===== config.mk =====
export PLATFORM = ihp-sg13g2
export DESIGN_NAME = dataout_sink_flat
export DESIGN_NICKNAME = d
export VERILOG_FILES = /design/src/rtl/dataout_sink_if.sv /design/src/rtl/dataout_sink.sv /design/src/flat_wrapper.sv
export SDC_FILE = /design/constraint.sdc
export NUM_CORES = 1
export LEC_CHECK = 0
export ABC_CLOCK_PERIOD_IN_PS = 5500
export BUFFER_PORTS_ARGS = -buffer_cell sg13g2_buf_2
export CELL_PAD_IN_SITES_DETAIL_PLACEMENT = 0
export CELL_PAD_IN_SITES_GLOBAL_PLACEMENT = 1
export CORE_UTILIZATION = 55
export DETAILED_ROUTE_END_ITERATION = 7
export PLACE_DENSITY_LB_ADDON = 0.2
export SETUP_SLACK_MARGIN = 0.15
export SYNTH_ARGS = -nofsm -noshare
export SYNTH_HDL_FRONTEND = slang
export SYNTH_SLANG_ARGS = --single-unit

===== constraint.sdc =====
create_clock -name clk -period 5.5 [get_ports clk]
set_clock_uncertainty 0.2 [all_clocks]
set_input_delay 0.825 -clock clk [delete_from_list [all_inputs] [get_ports clk]]
set_output_delay 0.825 -clock clk [all_outputs]
set_load 0.005 [all_outputs]

===== src/rtl/dataout_sink_if.sv =====
// Ejection-port bundle for dataout_sink: the inbound flit strobe and the
// capture-buffer read port.
interface dataout_sink_if #(
    parameter int ADDR_W = 5
);
    logic [19:0]       datain;
    logic              in_valid;
    logic              rd_en;
    logic [ADDR_W-1:0] rd_addr;
    logic [19:0]       rd_data;
    logic              rd_valid;

    modport master (
        output datain, in_valid, rd_en, rd_addr,
        input  rd_data, rd_valid
    );

    modport slave (
        input  datain, in_valid, rd_en, rd_addr,
        output rd_data, rd_valid
    );
endinterface


===== src/rtl/dataout_sink.sv =====
// NoC ejection-port traffic sink: counts, checks and captures 20-bit flits.
// Optional idle watchdog enabled by defining DATAOUT_SINK_TIMEOUT_EN.
module dataout_sink #(
    parameter logic [1:0] NODE_CLUSTER = 2'd0,
    parameter logic [1:0] NODE_LOCAL   = 2'd0,
    parameter int         EXPECTED     = 30,
    parameter int         DEPTH        = 32,
    parameter int         ADDR_W       = 5,
    parameter int         TIMEOUT      = 1024
) (
    input  logic               clk,
    input  logic               rst,
    input  logic               enable,
    input  logic               clr,
    dataout_sink_if.slave      bus,
    output logic [15:0]        rx_count,
    output logic [15:0]        misroute_count,
    output logic [15:0]        payload_sum,
    output logic               busy,
    output logic               done,
    output logic               overflow,
    output logic               extra_flit,
    output logic               timeout
);

    typedef enum logic [1:0] {IDLE, RECV, DONE} state_t;

    localparam logic [15:0]     EXPECTED_W = 16'(EXPECTED);
    localparam logic [ADDR_W:0] DEPTH_W    = (ADDR_W + 1)'(DEPTH);

    state_t            state, state_nxt;
    logic [ADDR_W:0]   wr_ptr;
    logic [19:0]       mem [DEPTH];
    logic              accept, buf_free, is_misroute, last_flit, idle_expired;
    logic [15:0]       rx_inc;

    assign accept      = (state == RECV) && bus.in_valid && !clr;
    assign buf_free    = wr_ptr < DEPTH_W;
    assign is_misroute = (bus.datain[3:2] != NODE_CLUSTER) || (bus.datain[1:0] != NODE_LOCAL);
    assign rx_inc      = (rx_count == 16'hFFFF) ? rx_count : rx_count + 16'd1;
    assign last_flit   = accept && (rx_inc == EXPECTED_W);
    assign busy        = (state == RECV);
    assign done        = (state == DONE);

`ifdef DATAOUT_SINK_TIMEOUT_EN
    localparam logic [15:0] TIMEOUT_W = 16'(TIMEOUT);
    logic [15:0] idle_cnt;

    // Expires on the edge where the counter would reach TIMEOUT.
    assign idle_expired = (state == RECV) && !accept && (idle_cnt + 16'd1 == TIMEOUT_W);

    always_ff @(posedge clk or negedge rst) begin
        if (!rst) begin
            idle_cnt <= '0;
            timeout  <= 1'b0;
        end else if (clr) begin
            idle_cnt <= '0;
            timeout  <= 1'b0;
        end else begin
            if (state != RECV || accept) idle_cnt <= '0;
            else                         idle_cnt <= idle_cnt + 16'd1;
            if (idle_expired) timeout <= 1'b1;
        end
    end
`else
    assign idle_expired = 1'b0;
    assign timeout      = 1'b0;
`endif

    // NOTE: default assigned first so every path drives state_nxt and no latch is inferred.
    always_comb begin
        state_nxt = state;
        unique case (state)
            IDLE:    if (enable) state_nxt = RECV;
            RECV: begin
                if (last_flit || idle_expired) state_nxt = DONE;
                else if (!enable)              state_nxt = IDLE;
            end
            DONE:    state_nxt = DONE;
            default: state_nxt = IDLE;
        endcase
        if (clr) state_nxt = IDLE;
    end

    // NOTE: sequential state uses non-blocking assignments so every register samples pre-edge values.
    always_ff @(posedge clk or negedge rst) begin
        if (!rst) begin
            state          <= IDLE;
            rx_count       <= '0;
            misroute_count <= '0;
            payload_sum    <= '0;
            wr_ptr         <= '0;
            overflow       <= 1'b0;
            extra_flit     <= 1'b0;
        end else begin
            state <= state_nxt;
            if (clr) begin
                rx_count       <= '0;
                misroute_count <= '0;
                payload_sum    <= '0;
                wr_ptr         <= '0;
                overflow       <= 1'b0;
                extra_flit     <= 1'b0;
            end else begin
                if (accept) begin
                    rx_count    <= rx_inc;
                    payload_sum <= payload_sum + bus.datain[19:4];
                    if (is_misroute && misroute_count != 16'hFFFF)
                        misroute_count <= misroute_count + 16'd1;
                    if (buf_free) wr_ptr   <= wr_ptr + 1'b1;
                    else          overflow <= 1'b1;
                end
                if (state == DONE && bus.in_valid) extra_flit <= 1'b1;
            end
        end
    end

    // NOTE: the capture buffer has no reset; its contents survive reset and clr by design.
    always_ff @(posedge clk) begin
        if (accept && buf_free) mem[wr_ptr[ADDR_W-1:0]] <= bus.datain;
    end

    // Same-cycle write/read to one address returns the old word.
    always_ff @(posedge clk or negedge rst) begin
        if (!rst) begin
            bus.rd_valid <= 1'b0;
            bus.rd_data  <= '0;
        end else begin
            bus.rd_valid <= bus.rd_en;
            if (bus.rd_en)
                bus.rd_data <= ({1'b0, bus.rd_addr} < DEPTH_W) ? mem[bus.rd_addr] : '0;
        end
    end

endmodule


===== src/flat_wrapper.sv =====
// flat-port wrapper written by rule: the top's interface ports become plain ports
module dataout_sink_flat 
#(
    parameter logic [1:0] NODE_CLUSTER = 2'd0,
    parameter logic [1:0] NODE_LOCAL   = 2'd0,
    parameter int         EXPECTED     = 30,
    parameter int         DEPTH        = 32,
    parameter int         ADDR_W       = 5,
    parameter int         TIMEOUT      = 1024
)
  (clk, rst, enable, clr, rx_count, misroute_count, payload_sum, busy, done, overflow, extra_flit, timeout, bus_datain, bus_in_valid, bus_rd_en, bus_rd_addr, bus_rd_data, bus_rd_valid);
  dataout_sink_if #(.ADDR_W(ADDR_W)) bus_i ();
  input  logic clk;
  input  logic rst;
  input  logic enable;
  input  logic clr;
  output logic [15:0] rx_count;
  output logic [15:0] misroute_count;
  output logic [15:0] payload_sum;
  output logic busy;
  output logic done;
  output logic overflow;
  output logic extra_flit;
  output logic timeout;
  input wire logic [$bits(bus_i.datain)-1:0] bus_datain;
  input wire logic [$bits(bus_i.in_valid)-1:0] bus_in_valid;
  input wire logic [$bits(bus_i.rd_en)-1:0] bus_rd_en;
  input wire logic [$bits(bus_i.rd_addr)-1:0] bus_rd_addr;
  output wire logic [$bits(bus_i.rd_data)-1:0] bus_rd_data;
  output wire logic [$bits(bus_i.rd_valid)-1:0] bus_rd_valid;
  assign bus_i.datain = bus_datain;
  assign bus_i.in_valid = bus_in_valid;
  assign bus_i.rd_en = bus_rd_en;
  assign bus_i.rd_addr = bus_rd_addr;
  assign bus_rd_data = bus_i.rd_data;
  assign bus_rd_valid = bus_i.rd_valid;
  dataout_sink #(.NODE_CLUSTER(NODE_CLUSTER), .NODE_LOCAL(NODE_LOCAL), .EXPECTED(EXPECTED), .DEPTH(DEPTH), .ADDR_W(ADDR_W), .TIMEOUT(TIMEOUT)) u_core (.clk(clk), .rst(rst), .enable(enable), .clr(clr), .bus(bus_i), .rx_count(rx_count), .misroute_count(misroute_count), .payload_sum(payload_sum), .busy(busy), .done(done), .overflow(overflow), .extra_flit(extra_flit), .timeout(timeout));
endmodule

===== ihp-sg13g2_excerpts/config.mk =====
# Some lines of ihp-sg13g2/config.mk
# A value set with ?= is a default, which the design's own settings replace.
export DONT_USE_CELLS += \
sg13g2_lgcp_1 \
sg13g2_sighold \
sg13g2_slgcp_1 \
sg13g2_dfrbp_2
export CORE_MARGIN ?= 17.5
export PLACE_DENSITY ?= 0.65
export MIN_ROUTING_LAYER    ?= Metal2
export MAX_ROUTING_LAYER    ?= Metal5

===== ihp-sg13g2_excerpts/tech.lef =====
# Some lines of ihp-sg13g2/lef/sg13g2_tech.lef
LAYER Metal2
  TYPE ROUTING ;
  DIRECTION VERTICAL ;
  PITCH 0.48 ;
  WIDTH 0.20 ;
END Metal2
LAYER Metal3
  TYPE ROUTING ;
  DIRECTION HORIZONTAL ;
  PITCH 0.42 ;
  WIDTH 0.20 ;
END Metal3
LAYER Metal4
  TYPE ROUTING ;
  DIRECTION VERTICAL ;
  PITCH 0.48 ;
  WIDTH 0.20 ;
END Metal4
LAYER Metal5
  TYPE ROUTING ;
  DIRECTION HORIZONTAL ;
  PITCH 0.42 ;
  WIDTH 0.20 ;
END Metal5
# Some lines of ihp-sg13g2/lef/sg13g2_stdcell.lef
SITE CoreSite
  CLASS CORE ;
  SIZE 0.48 BY 3.78 ;
END CoreSite

===== ihp-sg13g2_excerpts/setRC.tcl =====
# Some lines of ihp-sg13g2/setRC.tcl
# Resistance in kohm and capacitance in pF, per um of wire. Final timing uses extracted values instead.
set_layer_rc -layer Metal2 -resistance 2.53519E-03 -capacitance 1.69121E-04
set_layer_rc -layer Metal3 -resistance 1.54329E-03 -capacitance 1.82832E-04
set_layer_rc -layer Metal4 -resistance 6.31424E-04 -capacitance 1.66454E-04
set_layer_rc -layer Metal5 -resistance 6.84051E-04 -capacitance 8.57431E-05
set_wire_rc -signal -resistance 2.07259E-03 -capacitance 1.73072E-04
set_wire_rc -clock -resistance 2.48603E-03 -capacitance 1.44812E-04

===== ihp-sg13g2_excerpts/cells.lib =====
/* Parts of the Liberty data used for synthesis and timing (excerpt, values as in the source). It
   holds, for a selection of cell families, the type with the most instances after synthesis (run
   1). It also covers part of the worst setup path after layout (run 1). Delay tables are given for
   some arcs of that path, cut to the rows and columns near its slews and loads. Where several
   tables fit an arc's edges, the slowest sets its delay; tables that set no delay on this path are
   left out. Everything else is left out. */
/* ihp-sg13g2/lib/sg13g2_stdcell_typ_1p20V_25C.lib */
library (sg13g2_stdcell_typ_1p20V_25C) {
  delay_model : table_lookup;
  capacitive_load_unit (1,pf);
  leakage_power_unit : "1pW";
  time_unit : "1ns";
  voltage_unit : "1V";
  nom_temperature : 25;
  nom_voltage : 1.2;
  operating_conditions (sg13g2_stdcell_typ_1p20V_25C) {
    process : 1;
    temperature : 25;
    voltage : 1.2;
  }
  lu_table_template (TIMING_DELAY_7x7ds1) {
    variable_1 : input_net_transition;
    variable_2 : total_output_net_capacitance;
  }
  cell (sg13g2_a21oi_1) {
    area : 9.072;
    pin (Y) {
      direction : "output";
      function : "!((A1*A2)+B1)";
      timing () {
        related_pin : "B1";
        timing_sense : negative_unate;
        timing_type : combinational;
        when : "(A1 * !A2)";
        cell_rise (TIMING_DELAY_7x7ds1) {
          index_1 ("0.0186, 0.0966");
          index_2 ("0.001, 0.0234");
          values ( \
            "0.0442518, 0.177882", \
            "0.0714742, 0.213119" \
          );
        }
      }
    }
    pin (A1) {
      direction : "input";
      capacitance : 0.00301392;
      rise_capacitance : 0.00298592;
      fall_capacitance : 0.00304192;
    }
    pin (A2) {
      direction : "input";
      capacitance : 0.00304949;
      rise_capacitance : 0.00309582;
      fall_capacitance : 0.00300316;
    }
    pin (B1) {
      direction : "input";
      capacitance : 0.00287829;
      rise_capacitance : 0.0029488;
      fall_capacitance : 0.00280779;
    }
  }
  cell (sg13g2_buf_1) {
    area : 7.2576;
    cell_leakage_power : 110.317;
    pin (X) {
      direction : "output";
      function : "A";
      timing () {
        related_pin : "A";
        timing_sense : positive_unate;
        timing_type : combinational;
        cell_rise (TIMING_DELAY_7x7ds1) {
          index_1 ("0.0966, 0.174, 0.3294, 0.6408");
          index_2 ("0.039, 0.0648, 0.108");
          values ( \
            "0.192875, 0.26469, 0.385024", \
            "0.214343, 0.286279, 0.406452", \
            "0.246186, 0.317797, 0.437829", \
            "0.292117, 0.363637, 0.483223" \
          );
        }
      }
    }
    pin (A) {
      direction : "input";
      capacitance : 0.00226339;
      rise_capacitance : 0.00229273;
      fall_capacitance : 0.00223405;
    }
  }
  cell (sg13g2_buf_2) {
    area : 9.072;
    pin (X) {
      direction : "output";
      function : "A";
      timing () {
        related_pin : "A";
        timing_sense : positive_unate;
        timing_type : combinational;
        cell_rise (TIMING_DELAY_7x7ds1) {
          index_1 ("0.0186, 0.0966");
          index_2 ("0.0468, 0.078, 0.1296");
          values ( \
            "0.126202, 0.169967, 0.241918", \
            "0.164723, 0.20844, 0.280341" \
          );
        }
      }
    }
    pin (A) {
      direction : "input";
      capacitance : 0.00261926;
      rise_capacitance : 0.002663;
      fall_capacitance : 0.00257552;
    }
  }
  cell (sg13g2_dfrbpq_1) {
    area : 48.9888;
    cell_leakage_power : 510.516;
    pin (Q) {
      direction : "output";
      function : "IQ";
    }
    pin (CLK) {
      direction : "input";
      capacitance : 0.00276968;
      rise_capacitance : 0.00296935;
      fall_capacitance : 0.00253673;
    }
    pin (D) {
      direction : "input";
      capacitance : 0.00141962;
      rise_capacitance : 0.00140953;
      fall_capacitance : 0.00142972;
    }
    pin (RESET_B) {
      direction : "input";
      capacitance : 0.00508666;
      rise_capacitance : 0.00509659;
      fall_capacitance : 0.00507838;
    }
    ff (IQ,IQN) {
      clear : "RESET_B'";
      clocked_on : "CLK";
      next_state : "D";
    }
  }
  cell (sg13g2_mux2_1) {
    area : 18.144;
    cell_leakage_power : 246.339;
    pin (X) {
      direction : "output";
      function : "(!S*A0)+(S*A1)";
    }
    pin (A0) {
      direction : "input";
      capacitance : 0.00278055;
      rise_capacitance : 0.00282301;
      fall_capacitance : 0.00273808;
    }
    pin (A1) {
      direction : "input";
      capacitance : 0.00288461;
      rise_capacitance : 0.0029269;
      fall_capacitance : 0.00284232;
    }
    pin (S) {
      direction : "input";
      capacitance : 0.00505031;
      rise_capacitance : 0.00509659;
      fall_capacitance : 0.00500403;
    }
  }
  cell (sg13g2_mux4_1) {
    area : 38.1024;
    pin (X) {
      direction : "output";
      function : "(A0*(!S0*!S1))+(A1*(S0*!S1))+(A2*(!S0*S1))+(A3*(S0*S1))";
      timing () {
        related_pin : "A2";
        timing_sense : positive_unate;
        timing_type : combinational;
        cell_fall (TIMING_DELAY_7x7ds1) {
          index_1 ("0.0186, 0.0966");
          index_2 ("0.001, 0.0234");
          values ( \
            "0.169884, 0.250933", \
            "0.201829, 0.282889" \
          );
        }
      }
      timing () {
        related_pin : "S0";
        timing_sense : negative_unate;
        timing_type : combinational;
        when : "(A2 * !A3 * S1)";
        cell_fall (TIMING_DELAY_7x7ds1) {
          index_1 ("0.3294, 0.6408, 1.263");
          index_2 ("0.001, 0.0234");
          values ( \
            "0.296848, 0.377372", \
            "0.352369, 0.433161", \
            "0.432988, 0.514317" \
          );
        }
      }
    }
    pin (A0) {
      direction : "input";
      capacitance : 0.0027824;
      rise_capacitance : 0.00282588;
      fall_capacitance : 0.00273892;
    }
    pin (A1) {
      direction : "input";
      capacitance : 0.00275974;
      rise_capacitance : 0.00280055;
      fall_capacitance : 0.00271894;
    }
    pin (A2) {
      direction : "input";
      capacitance : 0.00278105;
      rise_capacitance : 0.0028228;
      fall_capacitance : 0.0027393;
    }
    pin (A3) {
      direction : "input";
      capacitance : 0.00284281;
      rise_capacitance : 0.00288339;
      fall_capacitance : 0.00280222;
    }
    pin (S0) {
      direction : "input";
      capacitance : 0.00824878;
      rise_capacitance : 0.00983066;
      fall_capacitance : 0.0066669;
    }
    pin (S1) {
      direction : "input";
      capacitance : 0.00501805;
      rise_capacitance : 0.0050733;
      fall_capacitance : 0.0049628;
    }
  }
  cell (sg13g2_nand2_1) {
    area : 7.2576;
    cell_leakage_power : 81.2456;
    pin (Y) {
      direction : "output";
      function : "!(A*B)";
    }
    pin (A) {
      direction : "input";
      capacitance : 0.00288593;
      rise_capacitance : 0.00292764;
      fall_capacitance : 0.00284422;
    }
    pin (B) {
      direction : "input";
      capacitance : 0.00297812;
      rise_capacitance : 0.00309603;
      fall_capacitance : 0.0028602;
    }
  }
  cell (sg13g2_nor2b_1) {
    area : 9.072;
    pin (Y) {
      direction : "output";
      function : "!(A+!B_N)";
      timing () {
        related_pin : "B_N";
        timing_sense : positive_unate;
        timing_type : combinational;
        cell_fall (TIMING_DELAY_7x7ds1) {
          index_1 ("0.0186, 0.0966, 0.174");
          index_2 ("0.001, 0.0234");
          values ( \
            "0.0589287, 0.112919", \
            "0.0923238, 0.147495", \
            "0.113054, 0.169206" \
          );
        }
      }
    }
    pin (A) {
      direction : "input";
      capacitance : 0.00292348;
      rise_capacitance : 0.00299738;
      fall_capacitance : 0.00284958;
    }
    pin (B_N) {
      direction : "input";
      capacitance : 0.00226593;
      rise_capacitance : 0.00229613;
      fall_capacitance : 0.00223574;
    }
  }
  cell (sg13g2_o21ai_1) {
    area : 9.072;
    cell_leakage_power : 126.64;
    pin (Y) {
      direction : "output";
      function : "!((A1+A2)*B1)";
    }
    pin (A1) {
      direction : "input";
      capacitance : 0.00337155;
      rise_capacitance : 0.00346418;
      fall_capacitance : 0.00327892;
    }
    pin (A2) {
      direction : "input";
      capacitance : 0.0033406;
      rise_capacitance : 0.00352754;
      fall_capacitance : 0.00315366;
    }
    pin (B1) {
      direction : "input";
      capacitance : 0.00320963;
      rise_capacitance : 0.00329962;
      fall_capacitance : 0.00311964;
    }
  }
}

# Cells and area after synthesis (run 1), for the excerpt's cell types
# synth_cell_usage
lib_cell	count	area_um2
dfrbpq_1	719	35222.9
mux2_1	529	9598.2
mux4_1	200	7620.5
buf_1	194	1408.0
nand2_1	168	1219.3
o21ai_1	144	1306.4
buf_2	70	635.0
a21oi_1	68	616.9
nor2b_1	37	335.7
other types (31)	309	3131.5
total	2438	61094.3

# Worst setup path after layout (run 1), arc by arc
# Extracted parasitics: loads include the wires, and delays are computed at the effective capacitance, not at the whole load.
# layout_path_start
kind	input to register
port_arrival_ns	0.8250
# layout_path_arcs
lib_cell	pins	edge_in_out	input_wire_delay_ns	in_slew_ns	load_pF	arc_delay_ns
buf_2	A -> X	rise -> rise	0.0000	0.0001	0.0718	0.1514
buf_1	A -> X	rise -> rise	0.0009	0.1522	0.0976	0.3697
buf_1	A -> X	rise -> rise	0.0038	0.3998	0.0884	0.3921
buf_1	A -> X	rise -> rise	0.0029	0.3631	0.0943	0.4034
mux4_1	S0 -> X	rise -> fall	0.0022	0.3865	0.0073	0.3298
mux4_1	A2 -> X	fall -> fall	0.0001	0.0568	0.0057	0.2024
nor2b_1	B_N -> Y	fall -> fall	0.0001	0.0502	0.0044	0.0808
a21oi_1	B1 -> Y	fall -> rise	0.0000	0.0667	0.0056	0.0895
a21oi_1	A2 -> Y	rise -> fall	0.0001	0.0856	0.0026	0.0756
# layout_capture
arrival_ns	2.9297
required_ns	5.5269
setup_slack_ns	2.5972

==> results of run 1 <==
## worst min-delay path by stage
stage	start	slack, ps	cells past startpoint	to
2_1_floorplan	u_core.mem[18][10]	60	2	u_core.mem[18][10]
3_3_place_gp	u_core.mem[31][10]	70	2	u_core.mem[31][10]
3_5_place_dp	u_core.mem[7][17]	80	2	u_core.mem[7][17]
4_1_cts	u_core.mem[7][17]	80	2	u_core.mem[7][17]
5_1_grt	u_core.mem[23][14]	90	2	u_core.mem[23][14]
6_report	u_core.mem[7][17]	80	2	u_core.mem[7][17]
## stage by stage
| step | setup slack [ps] | instances | utilization [%] | hold WS [ps] |
|---|---|---|---|---|
| after floorplan | 2890 | 3077 | - | 62.2 |
| after global placement | 2250 | 3198 | 60.8 | 71.2 |
| after detailed placement | 2240 | 3198 | 60.8 | 76.3 |
| after CTS | 2650 | 3312 | 65.5 | 82.9 |
| after global routing | 2530 | 3312 | 65.5 | 94.6 |
| final | 2600 | 3312 | 65.5 | 79.1 |
## sequential cells by signal, summed over array words and instances (netlist names)
register and count:
u_core.wr_ptr 6, u_core.state 2, u_core.bus.rd_valid 1, u_core.misroute_count 16, u_core.bus.rd_data 20, u_core.payload_sum 16
u_core.extra_flit 1, u_core.mem 640, u_core.overflow 1, u_core.rx_count 16
## final cells by class
type | instances | area [um^2] | share of cell area, %
sequential | 719 | 35200 | 49.2
clock buffer | 113 | 5130 | 7.16
tie | 641 | 4650 | 6.50
multi-input combinational | 1418 | 23400 | 32.7
clock inverter | 1 | 5.44 | 0.00760
inverter | 18 | 103 | 0.144
timing repair buffer | 402 | 3110 | 4.34
## synthesized netlist by cell type
cell type and n:
a21o_1 3, a21oi_1 68, a21oi_2 1, a221oi_1 4, a22oi_1 4, and2_1 14
and3_1 7, and3_2 1, and4_1 6, buf_1 194, buf_16 1, buf_2 70
buf_4 13, buf_8 3, dfrbpq_1 719, inv_1 17, inv_4 1, mux2_1 529
mux4_1 200, nand2_1 168, nand2_2 2, nand2b_1 5, nand3_1 18, nand3b_1 2
nand4_1 13, nor2_1 108, nor2_2 3, nor2b_1 37, nor3_1 17, nor3_2 1
nor4_1 10, nor4_2 3, o21ai_1 144, or2_1 8, or3_1 1, or4_1 7
tiehi 1, tielo 1, xnor2_1 21, xor2_1 13
## worst min-delay path, stage by stage, from the launching register on
cell      delay, ps
dfrbpq_1        170
nand2_1          40
o21ai_1          40
## per-layer routing
layer   share of wire [%]  track usage, %
Metal2                 53            27.8
Metal5              0.028               0
Metal4                1.4          0.0247
Metal3                 45            18.9
## cell families (layout without fill, tap and decap cells)
kind of cell,after synthesis,count (layout),synth area share [%]
simple gates,431,431,5.92
xor+xnor,34,34,0.808
compound gates,224,224,3.40
other cells,2,641,0.0238
buf+inv,299,534,4.01
flops,719,719,57.7
mux,729,729,28.2
## where the power goes
group | switching [uW] | internal, uW | total, uW
Combinational | 249 | 236 | 486
Sequential | 32.8 | 7180 | 7210
Clock | 1550 | 2980 | 4530
Total | 1830 | 10400 | 12200
==> impl_results.md, run 1 <==
- Status: finished, violations left
- Failing checks: max-fanout violations
- Largest fanout on the critical path: 8
- Worst-Skew Late Latency: between 300 and 400 ps
- Slowest cell on crit path: buf_1
- Hold Path Class: flip-flop to flip-flop
- Global Route Usage Sum: 11.5%
- Proportion of layout cells with a drive suffix above 1: 6.97%
- Worst reg-to-reg path cell count: 7
- Die area: 136000 um^2
- Critical Path RT: 5530 ps
- Initial antenna violation count: 0
- RSZ-0062 raised after global routing: no
- Worst stage delay on the critical path: approximately 400 ps
- # H-tree levels: 4
- Overall routed net length: roughly 120 mm
- Hold Vio Cnt, Final: 0
- DRC viols: 0
- First-pass GRT wire length: 179 mm
- Max-fanout violation count: 1
- Final Cell Area: just over 70000 um^2
- Pre-antenna DRT Iters: 5
- Hold_buf cts: 0
- #FFs+latches synth: ~700
- Shortest period the worst path allows: 2900 ps
- Metal4 routed WL: between 1.5 and 2 mm
- Share of the synthesized area in the top cell type: between 50% and 60%
- Reg2Reg Setup Slack: 2810 ps
- Antenna Nets Post-Route: 0
- Max-Cap Viols: 0
- Cell Area, Placed: 66500 um^2
- Startpoint Class: input pin
- Worst slew pin tran: 797 ps
- Post_cts resized: 0
- Total Nets Final: ~3300
- Worst Setup SP: bus_rd_addr[2]
- Worst setup EP type: flip-flop
- Avg WL per Cell: 36.6 um
- Top cells by area, synth: dfrbpq_1 (58%), mux2_1 (16%), mux4_1 (12%)
- RR Endpoint: u_core.mem[22][15]
- Cell taking the most area after synthesis: dfrbpq_1
- HPWL Detailed: 90.1 mm
- Num ports: 105
- FP Rows: 87
- Crit path top cell by count: buf_1
- Netlist Area Pre-Place: 61100 um^2
- Die width: 368 um
- Mapped Cells: 2438
- Register area share after synthesis: 57.7%
- Overall power: 12200 uW
- Commonest non-fill, non-tap cells in the layout: dfrbpq_1 (719), tiehi (640), mux2_1 (529)
- Gr ovfl total: 0
- Commonest non-fill, non-tap cell in the layout: dfrbpq_1
- Metal2 wire length: around 64 mm
- Core area: 109000 um^2
- Fill count: 4846
- Buf/Inv on CP: 4
- Clk Tree Root Cell: buf_16
- P per Cell Area: 171 nW/um^2
- Max_slew headroom: 68.2%
- Metal3 wire length: approximately 55 mm
- Setup Viol. Count Final: 0
- Routability cong.: 0.495
- CTS tree: built
- Total negative slack: 0 ps
- Worst-path clk slew: 20 ps
- Critical path capture point: u_core.bus.rd_data[17]
- Number of I/O port buffers: ~100
- F_max: roughly 340 MHz
- Largest net degree at the start of global routing: 17
- Initial core utilization: 55.8%
- Vias in the first global route: 22300
- Worst r2r src: u_core.state[0]
- Max VDD drop: 0.00281 V
- Syn-to-layout area delta: 17.2%
- Initial DRC count: 904
- Lkg Pwr: 2.84 uW
- CP Class: input pin to flip-flop
- Diodes inserted: 0
- Vias/cell: 6.35
- Post CTS Setup Buffer Count: 0
- Yosys cell types: 40
- Syn. warnings: 1
- Critical Path AT: 2930 ps
- Syn_area_per_cell: 25.1 um^2
- Max Transition Viols Final: 0
- CTS sink cnt: between 700 and 800
- Part of the cycle the worst path needs: 52.8%
- WP depth: 9
- Clk buf depth: 3
- CP top delay family: buffers and inverters
- Tap cells: 0
- Via count: 21000
- Height of the die: 368 um
- Cts bufs inserted: 107
- Critical path, cell by cell: buf_2, buf_1, buf_1, buf_1, mux4_1, mux4_1, nor2b_1, a21oi_1, a21oi_1
(Power assumes the default switching activity.)
==> run 2: changes to the inputs <==
Settings changed: ABC_CLOCK_PERIOD_IN_PS 5500 to 2800, CORE_UTILIZATION 55 to 53.
Clock period 5.5 ns to 2.8 ns, I/O delays scaled along.
==> run 2 against run 1 <==
Against the previous run:
- the flow still finishes with violations (max-fanout violations)
- final cell count up 1.4%
- routed wire length grew 0.12%
- first-iteration DRC count is 19% higher
- critical path depth shrank 2
- register-to-register slack worse by 2500 ps
- sequential cell count is the same
- sequential share of layout area is 0.44 points lower
- combinational power up 99%
- die area rose by 3.4%
- clock power is 96% higher
- power rose by 96%
- clock-buffer cell count unchanged
- critical path type is now flip-flop to flip-flop
- largest cell class unchanged
==> impl_results.md, run 2 (same netlist as run 1, synthesis figures left out) <==
- Status: finished, violations left
- Failing checks: max-fanout violations
- Routability cong.: 0.472
- Shortest period the worst path allows: 2520 ps
- Worst Hold Slack: 80.4 ps
- Setup WS pre-CTS: between 100 and 150 ps
- Worst r2r src: u_core.state[0]
- Critical path, cell by cell: nor2b_1, nand2_1, nor4_1, nand2_1, nor2_1, buf_2, mux2_1
- Commonest non-fill, non-tap cells in the layout: dfrbpq_1 (719), tiehi (640), mux2_1 (529)
- Worst stage delay on the critical path: about 620 ps
- Antenna Nets Post-Route: 0
- Diodes inserted: 0
- Setup Viol. Count Final: 0
- GR Metal3 Demand/Resource: approximately 18%
- Hold Path Class: input pin to flip-flop
- CTS tree: built
- Total Nets Final: about 3400
- RSZ-0062 raised after global routing: no
- Overall routed net length: 121 mm
- Critical Path AT: 2550 ps
- Total negative slack: 0 ps
- Worst-path clk slew: 30 ps
- Critical Path RT: about 2800 ps
- Startpoint Class: flip-flop
- Largest fanout on the critical path: 8
- FP Rows: 89
- Worst reg-to-reg path cell count: 7
- RR Endpoint: u_core.mem[13][12]
- Critical path capture point: u_core.mem[13][12]
- Commonest non-fill, non-tap cell in the layout: dfrbpq_1
- Max-Cap Viols: 0
- Initial core utilization: 53.6%
- Core area: 114000 um^2
- Num ports: 105
- Syn-to-layout area delta: 18.3%
- Gr ovfl total: 0
- Max VDD drop: 0.00700 V
- Initial DRC count: 1075
- CTS sink cnt: slightly above 700
- Avg WL per Cell: 36.2 um
- Die width: 375 um
- F_max: a little under 400 MHz
- Clk buf depth: 3
- CP Class: flip-flop to flip-flop
- Proportion of layout cells with a drive suffix above 1: slightly above 9%
- Metal4 usage: 0.137%
- Hold_buf cts: 1
- Layout Utilization: 63.4%
- Height of the die: 375 um
- Slowest cell on crit path: nor2_1
- Largest net degree at the start of global routing: 17
- First-pass GRT wire length: between 150 and 200 mm
- Max_slew headroom: a little over two thirds
- Number of I/O port buffers: slightly above 100
- Vias in the first global route: approximately 22000
- Worst setup EP type: flip-flop
- Lkg Pwr: 3.10 uW
- Worst Setup SP: u_core.state[0]
- Worst slew pin tran: between 700 and 800 ps
- Post_cts resized: 0
- Vias/cell: roughly 6.3
- Crit path top cell by count: nand2_1
- Max reg flops: 640
- GR Metal2 Demand/Resource: 27.3%
- Pre-antenna DRT Iters: 4
- Hold Vio Cnt, Final: 0
- Global Route Usage Sum: roughly 11%
- P per Cell Area: 332 nW/um^2
- Initial antenna violation count: 0
- Tap cells: 0
- Post CTS Setup Buffer Count: 0
- Reg2Reg Setup Slack: 280 ps
- Die area: 140000 um^2
- Final WS setup: 278 ps
- Cts bufs inserted: about 110
- Max-fanout violation count: 1
- GRT Max-Usage Layer: Metal2
- Max Transition Viols Final: 0
- HPWL Detailed: 90.0 mm
- # H-tree levels: 4
- Part of the cycle the worst path needs: 90.1%
- Worst-Skew Late Latency: 350 ps
- DRC viols: 0
- Clk Tree Root Cell: buf_16
- Via count: 21200
## run 2: cell count changes in the layout (fill, tap and decap cells not counted)
cell / before / now
buf_1: 296 / 270
buf_8: 0 / 7
buf_2: 106 / 161
buf_4: 0 / 11
dlygate4sd3_1: 0 / 1
## run 2: worst min path at each step
stage	from	endpoint	slack, ps	cells past startpoint
after global placement	u_core.mem[7][17]	u_core.mem[7][17]	70	2
final	bus_in_valid	u_core.extra_flit	80	3
after global routing	bus_in_valid	u_core.extra_flit	40	3
after detailed placement	u_core.overflow	u_core.overflow	80	2
after CTS	bus_in_valid	u_core.extra_flit	30	3
after floorplan	u_core.mem[18][10]	u_core.mem[18][10]	60	2
## run 2: per-layer routing
metal	vias up	routed length, um
Metal1	10700	-
Metal2	10100	65200
Metal3	377	53500
Metal4	7	2720
Metal5	-	88
## run 2: layout make-up
class | instances | area [um^2]
multi-input cells | 1418 | 23400
repair buffers | 450 | 3760
clock inverters | 1 | 5.44
clock buffers | 113 | 5130
flip-flops and latches | 719 | 35200
tie cells | 641 | 4650
fillers | 5177 | 41700
inverters | 18 | 103
## run 2: per-stage QoR
step	instances	cell area (um^2)	power [uW]
floorplan	3077	65700	15000
global placement	3245	67100	15200
detailed placement	3245	67100	15200
CTS	3360	72300	24000
global route	3360	72300	24500
finish	3360	72300	24000
## run 2: report_power, final
| part | total, uW | switching [uW] | internal [uW] |
|---|---|---|---|
| logic | 966 | 491 | 474 |
| clock network | 8900 | 3040 | 5860 |
| registers | 14200 | 55.5 | 14100 |
## run 2: worst max-delay path: cells and delay by family, from the launching register on
| family | cells | cell delay, ps |
|---|---|---|
| flip-flops | 1 | 170 |
| multiplexers | 1 | 200 |
| AND/OR/NAND/NOR | 5 | 1460 |
| buffers and inverters | 1 | 360 |
==> run 3: changes to the inputs <==
Settings changed: ABC_CLOCK_PERIOD_IN_PS 2800 to 2850.
Clock period 2.8 ns to 2.85 ns, I/O delays scaled along.
==> run 3 against run 2 <==
Against the previous run:
- the flow still finishes with violations (max-fanout violations)
- core utilization hardly changed
- global-route usage is 0.16 points higher
- maximum frequency is 5.3% higher
- via count is 1.0% lower
- critical endpoint is now u_core.payload_sum[15]
- largest power group unchanged
==> impl_results.md, run 3 (same netlist as run 1, synthesis figures left out) <==
- Gr ovfl total: 0
- Number of I/O port buffers: roughly 100
- Num ports: 105
- Metal2 wire length: 66.5 mm
- Worst slew pin tran: slightly below 700 ps
- First-pass GRT wire length: approximately 180 mm
- Initial core utilization: 53.6%
- CTS tree: built
- Shortest period the worst path allows: about 2400 ps
- Hold depth: 3
- Startpoint Class: flip-flop
- Total Nets Final: 3389
- Cell Area, Placed: approximately 67000 um^2
- Max VDD drop: 0.00632 V
- Max-Cap Viols: 0
- Vias/cell: 6.24
- Total negative slack: 0 ps
- Metal3 wire length: 53.8 mm
- Lkg Pwr: 3.09 uW
- Syn-to-layout area delta: 18.4%
- # H-tree levels: 4
- Inst Count DP: 3248
- Pre-antenna DRT Iters: 5
- Max_slew headroom: 72.8%
- Post CTS Setup Buffer Count: 0
- F_max: approximately 420 MHz
- Clk buf depth: 3
- CTS sink cnt: a little over 700
- Largest net degree at the start of global routing: 17
- Initial DRC count: approximately 1100
- Antenna Nets Post-Route: 0
- Max reg flops: 640
- Largest fanout on the critical path: 7
- Failing checks: max-fanout violations
- Critical Path AT: 2420 ps
- CP Class: flip-flop to flip-flop
- Hold_buf cts: 1
- Avg WL per Cell: roughly 36 um
- Tap cells: 0
- Hold Vio Cnt, Final: 0
- Die width: 375 um
- Commonest non-fill, non-tap cells in the layout: dfrbpq_1 (719), tiehi (640), mux2_1 (529)
- Post-route insts no fill: about 3400
- FP Rows: 89
- Proportion of layout cells with a drive suffix above 1: 8.89%
- Metal4 routed WL: ~2.3 mm
- Worst setup EP type: flip-flop
- Height of the die: 375 um
- P per Cell Area: around 330 nW/um^2
- Worst reg-to-reg path cell count: 10
- Commonest non-fill, non-tap cell in the layout: dfrbpq_1
- Worst-Skew Late Latency: 350 ps
- RSZ-0062 raised after global routing: no
- Die area: 140000 um^2
- Hold Path Class: input pin to flip-flop
- Max Transition Viols Final: 0
- Routability cong.: roughly 0.47
- Final Cell Area: 72300 um^2
- Cts bufs inserted: roughly 110
- Via count: approximately 21000
- HPWL Detailed: 91.9 mm
- Final WS setup: 456 ps
- Critical Path RT: between 2000 and 3000 ps
- Setup Viol. Count Final: 0
- Core area: around 110000 um^2
- Overall routed net length: about 120 mm
- Clk Tree Root Cell: buf_16
- Layout Utilization: 63.4%
- Max-fanout violation count: 1
- Status: finished, violations left
- Vias in the first global route: 22400
- Initial antenna violation count: 0
- Global Route Usage Sum: between 10% and 20%
- Worst-path clk slew: 20 ps
- Post_cts resized: 0
- DRC viols: 0
- Setup WS pre-CTS: 212 ps
- Diodes inserted: 0
- Part of the cycle the worst path needs: between 80 and 90%
run 3: cell count changes in the layout (fill, tap and decap cells not counted):
cell   previous run  this run
buf_2           161       153
buf_4            11        14
buf_1           270       278
run 3: cell type report:
| cell class | count | area (um^2) |
|---|---|---|
| fillers | 5183 | 41700 |
| flip-flops and latches | 719 | 35200 |
| multi-input cells | 1418 | 23400 |
| clock buffers | 113 | 5130 |
| tie cells | 641 | 4650 |
| repair buffers | 453 | 3790 |
| inverters | 18 | 103 |
| clock inverters | 1 | 5.44 |
run 3: worst paths after layout:
| check | start | end | slack, ps |
|---|---|---|---|
| worst max register to register | u_core.payload_sum[9] | u_core.payload_sum[15] | 460 |
| worst max-delay path | u_core.payload_sum[9] | u_core.payload_sum[15] | 460 |
| min in group asynchronous | rst | u_core.bus.rd_data[5] | 230 |
| worst min-delay path | bus_in_valid | u_core.extra_flit | 80 |
| worst min register to register | u_core.mem[27][13] | u_core.mem[27][13] | 80 |
| max in group asynchronous | rst | u_core.wr_ptr[2] | 1480 |
run 3: worst max-delay path, cell delays in order, from the launching register on:
cell      delay [ps]
dfrbpq_1         220
inv_1             90
a221oi_1         170
a22oi_1          160
nor4_2           230
or4_1            180
nand4_1          340
a221oi_1         300
nor2_2            90
and4_1           100
or4_1            190
run 3: per-layer routing:
| metal | GRT usage, % | part of all wire (%) |
|---|---|---|
| Metal3 | 17.9 | 44 |
| Metal5 | 0 | 0 |
| Metal4 | 0.315 | 1.9 |
| Metal2 | 27.8 | 54 |
run 3: power breakdown:
group / total [uW] / internal, uW / switching, uW
logic: 951 / 465 / 485
clock network: 8760 / 5750 / 3010
registers: 13900 / 13900 / 55.1
total: 23600 / 20100 / 3550
run 3: per-stage QoR:
stage	hold WS (ps)	power, uW
5_1_grt	5.74	24100
3_5_place_dp	76.8	15000
4_1_cts	3.47	23600
6_report	76.9	23600
3_3_place_gp	71.8	14900
2_1_floorplan	62.2	14700
